[src/rtl/demux2_stream_pkg.sv]
// Shared types and constants for the 1:2 stream demultiplexer.
package demux2_pkg;
  typedef enum logic [1:0] {EMPTY, ONE, TWO} buf_state_t;

  localparam logic SEL_A = 1'b1;
  localparam logic SEL_B = 1'b0;
  localparam int   CNT_W = 16;
endpackage

[src/rtl/demux2_stream_if.sv]
// Producer plus two-sink handshake bundle for demux2_stream.
interface demux2_stream_if #(parameter int n = 16);
  logic [n-1:0] in_data;
  logic         in_valid;
  logic         select;
  logic         in_ready;
  logic [n-1:0] a_data;
  logic         a_valid;
  logic         a_ready;
  logic [n-1:0] b_data;
  logic         b_valid;
  logic         b_ready;

  modport slave (
    input  in_data, in_valid, select, a_ready, b_ready,
    output in_ready, a_data, a_valid, b_data, b_valid
  );
  modport master (
    output in_data, in_valid, select, a_ready, b_ready,
    input  in_ready, a_data, a_valid, b_data, b_valid
  );
endinterface

[src/rtl/demux2_obuf.sv]
// Two-entry registered skid buffer; valid/full are flopped from the next state.
// DEMUX2_STREAM_COUNT_EN adds a wrapping pop counter.
module demux2_obuf
  import demux2_pkg::*;
#(
  parameter int n = 16
) (
  input  logic             clk,
  input  logic             rst_n,
  input  logic             push,
  input  logic [n-1:0]     din,
  output logic             vld,
  input  logic             rdy,
  output logic [n-1:0]     dout,
  output logic             full
`ifdef DEMUX2_STREAM_COUNT_EN
  ,
  output logic [CNT_W-1:0] cnt
`endif
);
  buf_state_t   st, st_d;
  logic [n-1:0] head, tail, head_d, tail_d;
  logic         pop;

  assign pop  = vld && rdy;
  assign dout = head;

  always_comb begin
    st_d   = st;
    head_d = head;
    tail_d = tail;
    case (st)
      EMPTY: if (push) begin
        st_d   = ONE;
        head_d = din;
      end
      ONE: begin
        if (push && pop) head_d = din;
        else if (push) begin
          st_d   = TWO;
          tail_d = din;
        end else if (pop) st_d = EMPTY;
      end
      // Upstream cannot push while full, so only a pop moves TWO.
      TWO: if (pop) begin
        st_d   = ONE;
        head_d = tail;
      end
      default: st_d = EMPTY;
    endcase
  end

  always_ff @(posedge clk or negedge rst_n) begin
    if (!rst_n) begin
      st   <= EMPTY;
      head <= '0;
      tail <= '0;
      vld  <= 1'b0;
      full <= 1'b0;
    end else begin
      st   <= st_d;
      head <= head_d;
      tail <= tail_d;
      vld  <= (st_d != EMPTY);
      full <= (st_d == TWO);
    end
  end

`ifdef DEMUX2_STREAM_COUNT_EN
  always_ff @(posedge clk or negedge rst_n) begin
    if (!rst_n)   cnt <= '0;
    else if (pop) cnt <= cnt + 1'b1;
  end
`endif
endmodule

[src/rtl/demux2_stream.sv]
// 1:2 stream demux: select steering and in_ready mux over two skid buffers.
// DEMUX2_STREAM_COUNT_EN exposes per-output pop counts.
module demux2_stream
  import demux2_pkg::*;
#(
  parameter int n = 16
) (
  input  logic             clk,
  input  logic             rst_n,
  demux2_stream_if.slave   bus
`ifdef DEMUX2_STREAM_COUNT_EN
  ,
  output logic [CNT_W-1:0] a_count,
  output logic [CNT_W-1:0] b_count
`endif
);
  // Lane index equals the select code: lane SEL_A is A, lane SEL_B is B.
  logic [1:0]        push, full, vld, rdy;
  logic [1:0][n-1:0] dat;
  logic              in_rdy;
`ifdef DEMUX2_STREAM_COUNT_EN
  logic [1:0][CNT_W-1:0] cnt;
`endif

  assign in_rdy      = !full[bus.select];
  assign bus.in_ready = in_rdy;
  assign rdy[SEL_A]  = bus.a_ready;
  assign rdy[SEL_B]  = bus.b_ready;

  for (genvar i = 0; i < 2; i++) begin : g_buf
    assign push[i] = bus.in_valid && in_rdy && (bus.select == 1'(i));
    demux2_obuf #(.n(n)) u_buf (
      .clk  (clk),
      .rst_n(rst_n),
      .push (push[i]),
      .din  (bus.in_data),
      .vld  (vld[i]),
      .rdy  (rdy[i]),
      .dout (dat[i]),
      .full (full[i])
`ifdef DEMUX2_STREAM_COUNT_EN
      ,
      .cnt  (cnt[i])
`endif
    );
  end

  assign bus.a_valid = vld[SEL_A];
  assign bus.a_data  = dat[SEL_A];
  assign bus.b_valid = vld[SEL_B];
  assign bus.b_data  = dat[SEL_B];

`ifdef DEMUX2_STREAM_COUNT_EN
  assign a_count = cnt[SEL_A];
  assign b_count = cnt[SEL_B];
`endif
endmodule

[src/flat_wrapper.sv]
// flat-port wrapper written by rule: the top's interface ports become plain ports
module demux2_stream_flat import demux2_pkg::*;
#(
  parameter int n = 16
)
  (clk, rst_n, bus_in_data, bus_in_valid, bus_select, bus_a_ready, bus_b_ready, bus_in_ready, bus_a_data, bus_a_valid, bus_b_data, bus_b_valid);
  demux2_stream_if #(.n(n)) bus_i ();
  input  logic clk;
  input  logic rst_n;
  input wire logic [$bits(bus_i.in_data)-1:0] bus_in_data;
  input wire logic [$bits(bus_i.in_valid)-1:0] bus_in_valid;
  input wire logic [$bits(bus_i.select)-1:0] bus_select;
  input wire logic [$bits(bus_i.a_ready)-1:0] bus_a_ready;
  input wire logic [$bits(bus_i.b_ready)-1:0] bus_b_ready;
  output wire logic [$bits(bus_i.in_ready)-1:0] bus_in_ready;
  output wire logic [$bits(bus_i.a_data)-1:0] bus_a_data;
  output wire logic [$bits(bus_i.a_valid)-1:0] bus_a_valid;
  output wire logic [$bits(bus_i.b_data)-1:0] bus_b_data;
  output wire logic [$bits(bus_i.b_valid)-1:0] bus_b_valid;
  assign bus_i.in_data = bus_in_data;
  assign bus_i.in_valid = bus_in_valid;
  assign bus_i.select = bus_select;
  assign bus_i.a_ready = bus_a_ready;
  assign bus_i.b_ready = bus_b_ready;
  assign bus_in_ready = bus_i.in_ready;
  assign bus_a_data = bus_i.a_data;
  assign bus_a_valid = bus_i.a_valid;
  assign bus_b_data = bus_i.b_data;
  assign bus_b_valid = bus_i.b_valid;
  demux2_stream #(.n(n)) u_core (.clk(clk), .rst_n(rst_n), .bus(bus_i));
endmodule
[config.mk]
export PLATFORM = asap7
export DESIGN_NAME = demux2_stream_flat
export DESIGN_NICKNAME = d
export VERILOG_FILES = /design/src/rtl/demux2_stream_pkg.sv /design/src/rtl/demux2_stream_if.sv /design/src/rtl/demux2_obuf.sv /design/src/rtl/demux2_stream.sv /design/src/flat_wrapper.sv
export SDC_FILE = /design/constraint.sdc
export NUM_CORES = 1
export LEC_CHECK = 0
export ABC_AREA = 1
export BUFFER_PORTS_ARGS = -buffer_cell BUFx2_ASAP7_75t_R
export CELL_PAD_IN_SITES_DETAIL_PLACEMENT = 2
export CELL_PAD_IN_SITES_GLOBAL_PLACEMENT = 2
export CORE_MARGIN = 1.2
export CORE_UTILIZATION = 25
export CORNER = WC
export CTS_CLUSTER_SIZE = 30
export DETAILED_ROUTE_END_ITERATION = 7
export PLACE_DENSITY_LB_ADDON = 0.1
export SETUP_SLACK_MARGIN = 40.0
export SYNTH_ARGS = -nofsm -noshare
export SYNTH_HDL_FRONTEND = slang
export SYNTH_SLANG_ARGS = --single-unit
[constraint.sdc]
# times in ps, capacitances in fF
create_clock -name clk -period 580 [get_ports clk]
set_clock_uncertainty 20 [all_clocks]
set_input_delay 87 -clock clk [delete_from_list [all_inputs] [get_ports clk]]
set_output_delay 87 -clock clk [all_outputs]
set_load 2 [all_outputs]
==> results of run 1 <==
[state kept, by name, indices dropped and copies added (netlist names)]
register / cells
u_core.g_buf.u_buf.tail: 32
u_core.g_buf.u_buf.vld: 2
u_core.g_buf.u_buf.st: 2
u_core.g_buf.u_buf.dout: 32
u_core.g_buf.u_buf.full: 2
[layer usage]
metal | wire (um) | GRT usage | share of wire
M4 | 43 | 0.0134 | 0.034
M7 | 0 | 0 | 0
M5 | 47 | 0.0205 | 0.037
M2 | 541 | 0.116 | 0.42
M6 | 0 | 0 | 0
M3 | 646 | 0.108 | 0.51
[cells in the final DEF, fill, tap and decap left out, types with 4 or more instances in the layout]
master                   count
BUFx2_ASAP7_75t_R           60
OAI21x1_ASAP7_75t_R        115
INVx1_ASAP7_75t_R           71
NAND2x1_ASAP7_75t_R         52
INVx2_ASAP7_75t_R            6
DFFASRHQNx1_ASAP7_75t_R     70
NAND2x2_ASAP7_75t_R          4
TIEHIx1_ASAP7_75t_R         70
OA21x2_ASAP7_75t_R          32
NOR2x1_ASAP7_75t_R           8
INVx3_ASAP7_75t_R            4
BUFx4_ASAP7_75t_R            9
[logic make-up after synthesis]
family,share of synthesized area
buffers and inverters,0.105
flip-flops,0.463
other,0.000763
AND/OR/NAND/NOR,0.129
AO/OA/AOI/OAI,0.302
[path summary, 6_finish.rpt]
| path | endpoint | slack [ps] | cells past startpoint |
|---|---|---|---|
| hold / removal | u_core.g_buf[0].u_buf.tail[5] | 9 | 3 |
| setup / recovery | bus_in_ready | 141 | 3 |
| max in group asynchronous | u_core.g_buf[0].u_buf.dout[2] | 358 | 3 |
| hold reg to reg | u_core.g_buf[1].u_buf.tail[6] | 62 | 1 |
| min in group asynchronous | u_core.g_buf[1].u_buf.dout[10] | 17 | 2 |
| setup reg to reg | u_core.g_buf[1].u_buf.tail[10] | 144 | 6 |
[layout make-up]
type	count	area share
multi-input cells	228	0.364
clock inverters	1	0.00129
tie cells	70	0.0451
repair buffers	62	0.0681
clock buffers	15	0.0283
well taps	110	0.0472
inverters	81	0.0552
flip-flops and latches	70	0.391
[power by group]
part,switching (mW),internal (mW)
sequential,0.0291,0.188
combinational,0.180,0.102
clock,0.0402,0.0486
[worst reg2reg max path, stage by stage, from the launching register on]
cell	delay, ps
DFFASRHQNx1_ASAP7_75t_R	121
INVx1_ASAP7_75t_R	32
OAI21x1_ASAP7_75t_R	30
NOR2x2_ASAP7_75t_R	67
BUFx5_ASAP7_75t_R	91
NAND2x1_ASAP7_75t_R	28
OAI21x1_ASAP7_75t_R	15
[repair_timing]
item,CTS,global route
hold buffers,1,0
gates resized for setup,0,0
endpoints found under the hold margin,14,0
==> impl.org, run 1 <==
** Synth
- Most frequently used flop master after synthesis :: DFFASRHQNx1_ASAP7_75t_R
- Yosys instantiated no cell more often than OAI21x1_ASAP7_75t_R.
- Cell variety after synth :: 23
- Sorting the synthesized cells by area gives the leading types as DFFASRHQNx1_ASAP7_75t_R 46%, OAI21x1_ASAP7_75t_R 23%, NAND2x1_ASAP7_75t_R 7.9%, OA21x2_ASAP7_75t_R 5.7%, INVx1_ASAP7_75t_R 5.4%.
- Asr flop ratio synth :: 1.00
- In this run, synthesis produced a sequential element count of 70.
- Synthesized area per cell :: roughly 0.14 um2
- Post-synth design cell area :: 57.3 um2
- For this run, the number of Yosys warnings is 1.
- Top cell type by total area after synthesis :: DFFASRHQNx1_ASAP7_75t_R
- The cell count after synthesis came out at 400.
- Sorting the synthesized cells by how often they occur yields 115 x OAI21x1_ASAP7_75t_R, 71 x INVx1_ASAP7_75t_R, 70 x DFFASRHQNx1_ASAP7_75t_R.
- Of the post-synthesis cell area, the dominant cell type holds 0.463.
- Sequential fraction of the synthesis area :: 0.463

** Critical path
- Arrival time of data at the critical path endpoint :: approximately 330 ps
- Critical Setup Path Class :: register to output port
- Along the worst path, the maximum fanout reaches 5.
- The worst setup path is captured at an output port.
- For the worst setup path, the data required time is roughly 470 ps.
- Among all stages on the critical path, the largest delay is contributed by DFFASRHQNx1_ASAP7_75t_R.
- STA classifies the critical path startpoint as a register.
- For this run, the slowest stage of the critical path takes 125 ps.
- First element of the critical path :: u_core.g_buf[1].u_buf.full
- Walking the worst path, the cells encountered are AND2x2 -> AO21x1 -> BUFx2.
- The startpoint identified for the worst register-to-register timing path is u_core.g_buf[1].u_buf.st[0].
- Together, buffers and inverters on the worst path number 1.
- The cell family contributing the most delay on the critical path is flip-flops.

** Drt
- Via density :: roughly 5.9
- Final antenna-violating net count :: 0
- For this block, the initial DRC count from the detailed router was 41.
- The first detailed-routing pass ran for 3 iterations.
- After detailed routing, the total wire length is around 1300 um.
- After detailed routing, the average wire length per cell comes to between 2 and 2.5 um.
- Post-detailed-route DRC marker count :: 0
- Across all layers, the routed design uses ~3800 vias.

** STA
- Dividing the final minimum period by the clock period gives 0.756.
- Hold timing on the final database bottoms out at a slack of 9.16 ps.
- Total negative setup slack :: 0 ps
- Fin crit period :: around 440 ps
- Unrepaired setup endpoints after global routing :: false
- Derived from the worst setup path, the maximum achievable clock frequency is around 2300 MHz.
- The number of hold violations in the final report came to 0.
- Measured against its own limit, the worst slew margin works out to 0.143.
- Total setup violations reported at the end of the flow :: 0
- Worst path setup slack after routing :: 141 ps
- Max Slew Vio Count :: 0
- Worst Tran Pin Value :: between 200 and 300 ps

** Power
- Dividing total power by cell area gives a power density of 8670 mW/mm2.
- The analysis attributes to cell leakage a power of approximately 560 nW.
- Total chip power :: slightly below 0.6 mW
- Largest vdd supply drop :: roughly 1900 uV

** Die
- The initial utilization of the core area, before any placement, comes to 0.256.
- CORE AREA :: between 200 and 250 um2
- Die Height :: 17.5 um
- Number of ports placed on the die boundary :: 57
- The initialized floorplan defines 55 standard-cell rows.
- The die covers 308 um2.
- Die Span X :: roughly 18 um

** Place
- Port buffer count :: 56
- The wire-length estimate of the detail-placed layout is ~900 um.
- Place WS :: around 150 ps
- Area post-placement :: 65.8 um2
- The congestion estimate from routability-driven global placement came to 0.509.
- Cell total after placement :: 620

** Global route
- Across every metal layer, demand over resource in global routing totals 0.0528.
- The first global-routing pass estimated 1990 um of wire.
- Largest net degree at the start of global routing :: 38
- Number of global-route vias before repair :: approximately 3800
- For this run the aggregate overflow at the end of global routing stands at 0.

** Clock network
- Clock transition at the registers of the reported paths :: approximately 34 ps
- The H-tree was split into 3 levels.
- Maximum number of buffers from clock root to sink :: 2
- TritonCTS built the clock tree.
- For the worst-skew pair, the clock arrives at the later sink with an insertion delay of ~92 ps.
- CTS root buffer :: BUFx4_ASAP7_75t_R
- The number of setup buffers added after CTS is 0.
- Counting the buffers created by CTS gives 9.
- Sink count of the clock tree :: 70

** Outcome
- The flow ran to the end, and the final reports show no timing, DRC or antenna violations.

** Finish
- Synth-to-layout area growth :: 18.4%
- The finished cells cover just under 70 um2.
- Post-layout utilization of the core :: 0.303
- Fill cells in the final layout number ~1300.
- Nets@finish :: 544
- In the final layout, flip-flops and latches occupy approximately 27 um2.
- Non-filler cells in the finished layout :: about 640
- Diodes inserted :: 0
- Footprint of the multi-input gates :: approximately 25 um2
- In the final layout, the share of cells above drive strength 1 is 0.254.

** Min path
- The path class of the tightest hold or removal check is input pin to register.
- In this run the most critical hold path is launched from bus_in_data[5].

** Flow run
- Across the run, the number of max-cap violations was 0.
(Power assumes the default switching activity.)
==> inputs of run 2 (changes only) <==
- clock period: 580 -> 420 ps (I/O delays scaled with it)
==> impl.org, run 2 (synthesis gave the netlist of run 1 again) <==
** Outcome
- Result of the run :: completed

** Flow run
- MaxCap Viol Count :: 0 (unchanged)

** Drt
- The DRC violation count after routing came to 0 (unchanged).
- The count of antenna-violating nets left after detailed routing is 0 (unchanged).
- The average via count per standard cell was 5.86 (-1.2%).
- Vias after detailed routing :: 3972 (+5.1%)
- The per-cell routed wire length came to 2.01 um (about the same).
- First DRT Iteration DRCs :: 29 (-29%)
- The first-pass iteration count of the detailed router came to 3 (unchanged).
- Final routed wirelength across all metal layers :: 1360 um (+6.5%)

** Critical path
- CP endpoint kind :: output port
- The highest net fanout along the worst path was 2 (-3).
- The setup slack of the most critical reg-to-reg path was 52 ps (-91 ps).
- Critical Setup Path Class :: register to output port
- The arrival time of data at the critical path endpoint was 298 ps (-34 ps).
- The required time at the worst-slack endpoint was 337 ps (-136 ps).
- Critical Path Start Type :: register

** Finish
- The filler cell count came to 1251 (+0.080%).
- The number of antenna cells inserted is 0 (unchanged).
- Most common cell after layout, fill and taps aside :: OAI21x1_ASAP7_75t_R
- Post-layout utilization of the core :: 0.321 (+0.0175)
- Final cell area excluding filler cells :: 71.8 um2 (+5.8%)
- Synth-to-layout area growth :: 25.3%
- Nets@finish :: 585 (+7.5%)
- In the layout the commonest cells are 115 x OAI21x1_ASAP7_75t_R, 86 x BUFx2_ASAP7_75t_R, 71 x INVx1_ASAP7_75t_R.
- The share of post-route cells with drive strength above 1 was 0.308 (+0.0538).

** STA
- Fin crit period :: ~380 ps
- Total negative setup slack :: 0 ps (unchanged)
- Peak clock frequency supported by timing :: roughly 2600 MHz
- The number of failing setup endpoints in the final timing report came to 0 (unchanged).
- Unrepaired setup endpoints after global routing :: true
- The slew at the pin closest to its max-slew limit came to 155 ps (-119 ps).
- Worst Hold Margin :: 11.1 ps (+1.93 ps)
- Dividing the final minimum period by the clock period gives 0.907.
- Max Slew Vio Count :: 0 (unchanged)
- The number of hold violations in the final report is 0 (unchanged).
- Worst slew margin relative to its limit :: 0.514 (+0.372)

** Global route
- Largest net degree at the start of global routing :: 35 (-7.9%)
- The global router's overall resource usage is 0.0562 (+0.00338).
- Global-route wire length before repair :: 2120 um (+6.3%)
- The remaining global-route overflow was 0 (unchanged).
- The via count of the first global-routing pass is 4027 (+6.9%).

** Place
- Port buffer count :: 56 (unchanged)
- Weighted congestion at the end of routability-driven global placement :: 0.506 (-0.61%)
- HPWL after detailed placement :: 967 um (+4.4%)
- The post-detailed-placement cell area came to 67.0 um2 (+1.8%).

** Die
- The overall die area was 308 um2 (unchanged).
- The number of top-level pins came to 57 (unchanged).
- The x dimension of the die was 17.5 um (unchanged).
- CORE AREA :: 224 um2 (unchanged)
- The vertical die dimension was 17.5 um (unchanged).
- The number of placement rows is 55 (unchanged).
- The starting density of the core came to 0.256 (unchanged).

** Clock network
- H-Tree Level Count :: 3 (unchanged)
- Clock transition at the registers of the reported paths :: 35 ps (about the same)
- The number of clock buffers inserted by TritonCTS came to 9 (unchanged).
- The total clock sinks came to 70 (unchanged).
- CTS root buffer :: BUFx4_ASAP7_75t_R
- Maximum number of buffers from clock root to sink :: 2 (unchanged)
- TritonCTS clock tree :: built
- The clock network latency to the later pin of the worst-skew pair came to 93 ps (about the same).

** Min path
- Worst Hold Class :: input pin to register

** Power
- Largest vdd supply drop :: 3160 uV (+67%)
- PD cells :: 11800 mW/mm2 (+36%)
- Static leakage power :: 636 nW (+14%)
==> run 2: worst max-delay path: stages (launching register included) <==
cell                     delay (ps)
DFFASRHQNx1_ASAP7_75t_R         101
AND2x2_ASAP7_75t_R               41
AO21x1_ASAP7_75t_R               33
BUFx3_ASAP7_75t_R                30
==> run 2: path summary, 6_finish.rpt <==
check / depth (start not counted) / from / endpoint
worst max-delay path: 3 / u_core.g_buf[1].u_buf.full / bus_in_ready
worst min-delay path: 4 / bus_in_data[10] / u_core.g_buf[0].u_buf.tail[10]
worst max register to register: 7 / u_core.g_buf[0].u_buf.st[0] / u_core.g_buf[0].u_buf.dout[9]
worst min register to register: 1 / u_core.g_buf[1].u_buf.tail[0] / u_core.g_buf[1].u_buf.tail[0]
max in group asynchronous: 3 / rst_n / u_core.g_buf[1].u_buf.tail[2]
min in group asynchronous: 3 / rst_n / u_core.g_buf[1].u_buf.dout[10]
==> run 2: what timing repair did <==
item | in CTS | in global routing
hold buffers | 18 | 0
endpoints found under the setup margin | 37 | 37
gates resized for setup | 2 | 9
setup buffers | 6 | 9
pin swaps | 1 | 2
cloned | 0 | 0
hold endpoints to repair | 48 | 0
==> run 2: per-layer routing <==
metal | track usage | wire [um] | vias up
M5 | 0.0183 | 35 | 0
M7 | 0 | 0 | -
M3 | 0.123 | 718 | 120
M6 | 0 | 0 | 0
M1 | - | - | 1513
M4 | 0.0116 | 46 | 40
M2 | 0.119 | 561 | 2299
==> run 2: cell type report <==
class / count / area (um2) / area share
Clock buffer: 15 / 1.92 / 0.0268
Clock inverter: 1 / 0.0875 / 0.00122
Inverter: 81 / 3.81 / 0.0530
Multi-Input combinational cell: 228 / 24.7 / 0.344
Sequential cell: 70 / 26.5 / 0.370
Tap cell: 110 / 3.21 / 0.0447
Tie cell: 70 / 3.06 / 0.0426
Timing Repair Buffer: 103 / 8.47 / 0.118
==> run 2: where the power goes <==
group / internal, mW / switching [mW] / total [mW]
registers: 0.260 / 0.0370 / 0.297
clock network: 0.0671 / 0.0566 / 0.124
logic: 0.166 / 0.260 / 0.427
total: 0.493 / 0.354 / 0.847
==> run 2: metrics by stage <==
stage | setup WS [ps] | power, mW | instances
6_report | 39.1 | 0.847 | 678
5_1_grt | 19.7 | 0.893 | 678
4_1_cts | 28.2 | 0.852 | 669
3_5_place_dp | 28.9 | 0.717 | 629
3_3_place_gp | 36.3 | 0.711 | 629
2_1_floorplan | 47.9 | 0.635 | 469
==> inputs of run 3 (changes only) <==
- ABC_AREA: 1 -> not set
==> impl.org, run 3 <==
** Clock network
- The total clock sinks is 70 (unchanged).
- Worst skew pair latency :: 93 ps (about the same)
- Maximum number of buffers from clock root to sink :: 2 (unchanged)
- Number of clock buffers inserted by TritonCTS :: 9 (unchanged)
- The root buffer cell chosen for the clock tree is BUFx4_ASAP7_75t_R.
- The maximum level of the CTS H-tree came to 3 (unchanged).
- Clock transition at the registers of the reported paths :: 34 ps (about the same)
- TritonCTS clock tree :: built

** Power
- Power share of the sequential group :: 0.382 (+0.032)
- Net switching share of the total power :: 0.376 (-0.0411)
- Relative contribution of combinational cells to total power :: 0.486 (-0.018)
- Largest vdd supply drop :: 2260 uV (-29%)
- Int Power :: 0.532 mW (+7.9%)
- The total leakage power is 725 nW (+14%).
- The power density normalized to cell area came to 11600 mW/mm2 (-1.3%).
- Clock power share :: 0.132 (-0.014)
- The net switching component of the power came to 0.321 mW (-9.1%).

** Die
- Number of ports placed on the die boundary :: 57 (unchanged)
- The x dimension of the die was 17.3 um (-1.3%).
- Total die area :: 300 um2 (-2.5%)
- The core area came to 217 um2 (-3.2%).
- The starting density of the core is 0.257 (+0.000930).
- Die Height :: 17.3 um (-1.3%)
- The number of placement rows was 54 (-1.8%).

** Finish
- Nets@finish :: 592 (+1.2%)
- Synth-to-layout area growth :: 31.7%
- Most common cell after layout, fill and taps aside :: BUFx2_ASAP7_75t_R
- The number of antenna cells inserted was 0 (unchanged).
- The share of post-route cells with drive strength above 1 is 0.351 (+0.0427).
- Commonest cells after routing, fill and taps aside :: 94 x BUFx2_ASAP7_75t_R, 70 x DFFASRHQNx1_ASAP7_75t_R, 70 x TIEHIx1_ASAP7_75t_R

** Critical path
- Arrival time of data at the critical path endpoint :: 450 ps (+152 ps)
- The highest net fanout along the worst path was 8 (+6).
- Among all stages on the critical path, the largest delay is contributed by DFFASRHQNx1_ASAP7_75t_R.
- Origin of the critical flop-to-flop path :: u_core.g_buf[1].u_buf.full
- The worst setup path is launched from a register.
- Sequence of cells on the critical path :: BUFx3 -> BUFx2 -> INVx2 -> AO32x2 -> AO21x2 -> AO21x2
- Critical Setup Path Class :: register to register
- The most numerous cell type found on the critical path is AO21x2_ASAP7_75t_R.
- STA classifies the critical path endpoint as a register.
- The largest stage delay on the critical path was 107 ps (+6 ps).
- R2R cell count :: 6 (-1)
- The endpoint identified for the worst register-to-register timing path is u_core.g_buf[1].u_buf.dout[13].
- The setup slack of the most critical reg-to-reg path is 14 ps (-38 ps).
- Data required time of the worst path :: 465 ps (+128 ps)

** Place
- The half-perimeter wire length of the detailed placement result was 1020 um (+5.6%).
- The count of buffers inserted at the top-level ports is 56 (unchanged).
- Place WS :: 9.98 ps (-19.0 ps)
- Weighted congestion at the end of routability-driven global placement :: 0.528 (+4.2%)

** STA
- The final critical path time including I/O delays and setup came to 406 ps (+24.7 ps).
- Setup repair after global routing could not meet its margin everywhere.
- Peak clock frequency supported by timing :: 2470 MHz (-6.1%)
- Worst path setup slack after routing :: 14.3 ps (-24.7 ps)
- Worst slew margin relative to its limit :: 0.391 (-0.124)
- The total negative setup slack is 0 ps (unchanged).
- The slew at the pin closest to its max-slew limit came to 195 ps (+39.6 ps).
- Fraction of the cycle the final worst path needs :: 0.966 (+0.0589)
- The number of hold violations in the final report is 0 (unchanged).
- Total setup violations reported at the end of the flow :: 0 (unchanged)
- The max-slew violation count was 0 (unchanged).

** Drt
- The count of antenna-violating nets left after detailed routing is 0 (unchanged).
- Wirelength per Cell :: 2.27 um (+13%)
- The average via count per standard cell was 6.23 (+6.3%).
- First DRT Iteration DRCs :: 54 (+86%)
- The first-pass iteration count of the detailed router came to 4 (+1).
- Vias after detailed routing :: 4242 (+6.8%)
- Post-detailed-route DRC marker count :: 0 (unchanged)
- Final routed wirelength across all metal layers :: 1550 um (+14%)

** Global route
- Largest net degree at the start of global routing :: 32 (-8.6%)
- The remaining global-route overflow was 0 (unchanged).
- The global router's overall resource usage is 0.0602 (+0.00400).
- The wire length of the first global-routing pass is 2260 um (+7.0%).
- Number of global-route vias before repair :: 4154 (+3.2%)

** Min path
- Startpoint of the worst hold path :: bus_in_data[5]
- For hold timing, the worst endpoint is u_core.g_buf[1].u_buf.tail[5].
- The min-delay analysis places its worst path in the category input pin to register.
- Hold-critical path depth :: 3 (-1)

** Synth
- Sequential fraction of the synthesis area :: 0.477 (+0.0137)
- Cell types with the largest area share after synthesis :: DFFASRHQNx1_ASAP7_75t_R 48%, AO21x1_ASAP7_75t_R 7.7%, OAI21x1_ASAP7_75t_R 5.4%, AOI211x1_ASAP7_75t_R 5.0%, INVx1_ASAP7_75t_R 4.8%
- Asr flop ratio synth :: 1.00 (unchanged)
- The mean post-synth cell area came to 0.144 um2 (+0.13%).
- Post-synthesis cell count :: 388 (-3.0%)
- Post-synth design cell area :: 55.7 um2 (-2.9%)
- Seq cells post-synth :: 70 (unchanged)
- Warning count from the yosys run :: 1 (unchanged)
- Most frequently used flop master after synthesis :: DFFASRHQNx1_ASAP7_75t_R
- Cell with the most instances after synthesis :: DFFASRHQNx1_ASAP7_75t_R
- The number of distinct library cells after synthesis came to 25 (+8.7%).
- In the synthesized netlist, the cells that appear most often are 70 x DFFASRHQNx1_ASAP7_75t_R, 61 x INVx1_ASAP7_75t_R, 49 x AO21x1_ASAP7_75t_R.
- The synthesized design spends more area on one cell type than any other, namely DFFASRHQNx1_ASAP7_75t_R.
- Top-area cell type share of the netlist area :: 0.477 (+0.0137)

** Outcome
- The run finished with clean final reports.

** Flow run
- The number of max-cap violations was 0 (unchanged).
-- run 3: metal layers --
layer,vias to the layer above,GRT usage,routed length [um]
M5,0,0.0210,45
M4,47,0.0142,61
M3,139,0.125,783
M7,-,0,0
M6,0,0,0
M2,2447,0.132,656
M1,1609,-,-
-- run 3: worst max path at each step --
stage                                     startpoint                             end  depth (start not counted)
after floorplan           u_core.g_buf[1].u_buf.full  u_core.g_buf[1].u_buf.dout[10]                          6
after global placement                    bus_select   u_core.g_buf[0].u_buf.dout[8]                          5
after detailed placement                  bus_select   u_core.g_buf[0].u_buf.dout[5]                          5
after CTS                 u_core.g_buf[0].u_buf.full                    bus_in_ready                          3
after global routing      u_core.g_buf[0].u_buf.full                    bus_in_ready                          3
final                     u_core.g_buf[1].u_buf.full  u_core.g_buf[1].u_buf.dout[13]                          6
-- run 3: cell type report --
| type | instances | area (um2) |
|---|---|---|
| inverter | 65 | 2.90 |
| multi-input combinational | 224 | 24.4 |
| tie | 70 | 3.06 |
| clock buffer | 14 | 1.72 |
| timing repair buffer | 130 | 11.6 |
| tap | 108 | 3.15 |
| fill | 1245 | 143 |
| sequential | 70 | 26.5 |
-- run 3: stage by stage --
step	power [mW]	std cells	util	cell area (um2)	hold WS [ps]
floorplan	0.611	457	-	58.7	14.8
global placement	0.698	617	0.303	65.6	62.2
detailed placement	0.702	617	0.303	65.6	64.3
CTS	0.833	660	0.324	70.1	0.459
global route	0.893	681	0.339	73.3	1.04
finish	0.854	681	0.339	73.3	6.48
-- run 3: critical path: cells and delay by family (launching register included) --
| kind | cells | cell delay (ps) |
|---|---|---|
| compound gates | 3 | 161 |
| buf+inv | 3 | 88 |
| flops | 1 | 107 |
-- run 3: power by group through the flow --
stage | clock [mW] | combinational [mW] | sequential, mW
2_1_floorplan | 0 | 0.293 | 0.318
3_3_place_gp | 0 | 0.370 | 0.328
3_5_place_dp | 0 | 0.373 | 0.329
4_1_cts | 0.115 | 0.394 | 0.323
5_1_grt | 0.121 | 0.440 | 0.332
6_report | 0.113 | 0.415 | 0.326
-- run 3: cell families (layout without fill, tap and decap cells) --
| kind of cell | after synthesis | after routing | synth area share |
|---|---|---|---|
| AOI/OAI and AO/OA | 140 | 141 | 0.276 |
| buffers and inverters | 94 | 209 | 0.0995 |
| and+or+nand+nor | 83 | 83 | 0.147 |
| DFF | 70 | 70 | 0.477 |
| other | 1 | 70 | 0.000786 |
-- run 3: repair_timing --
action	4_1_cts	5_1_grt
pin swaps	4	5
setup buffers	8	6
cloned	2	6
hold buffers	19	9
gates resized for setup	19	50
endpoints found under the hold margin	47	13
setup endpoints to repair	51	50
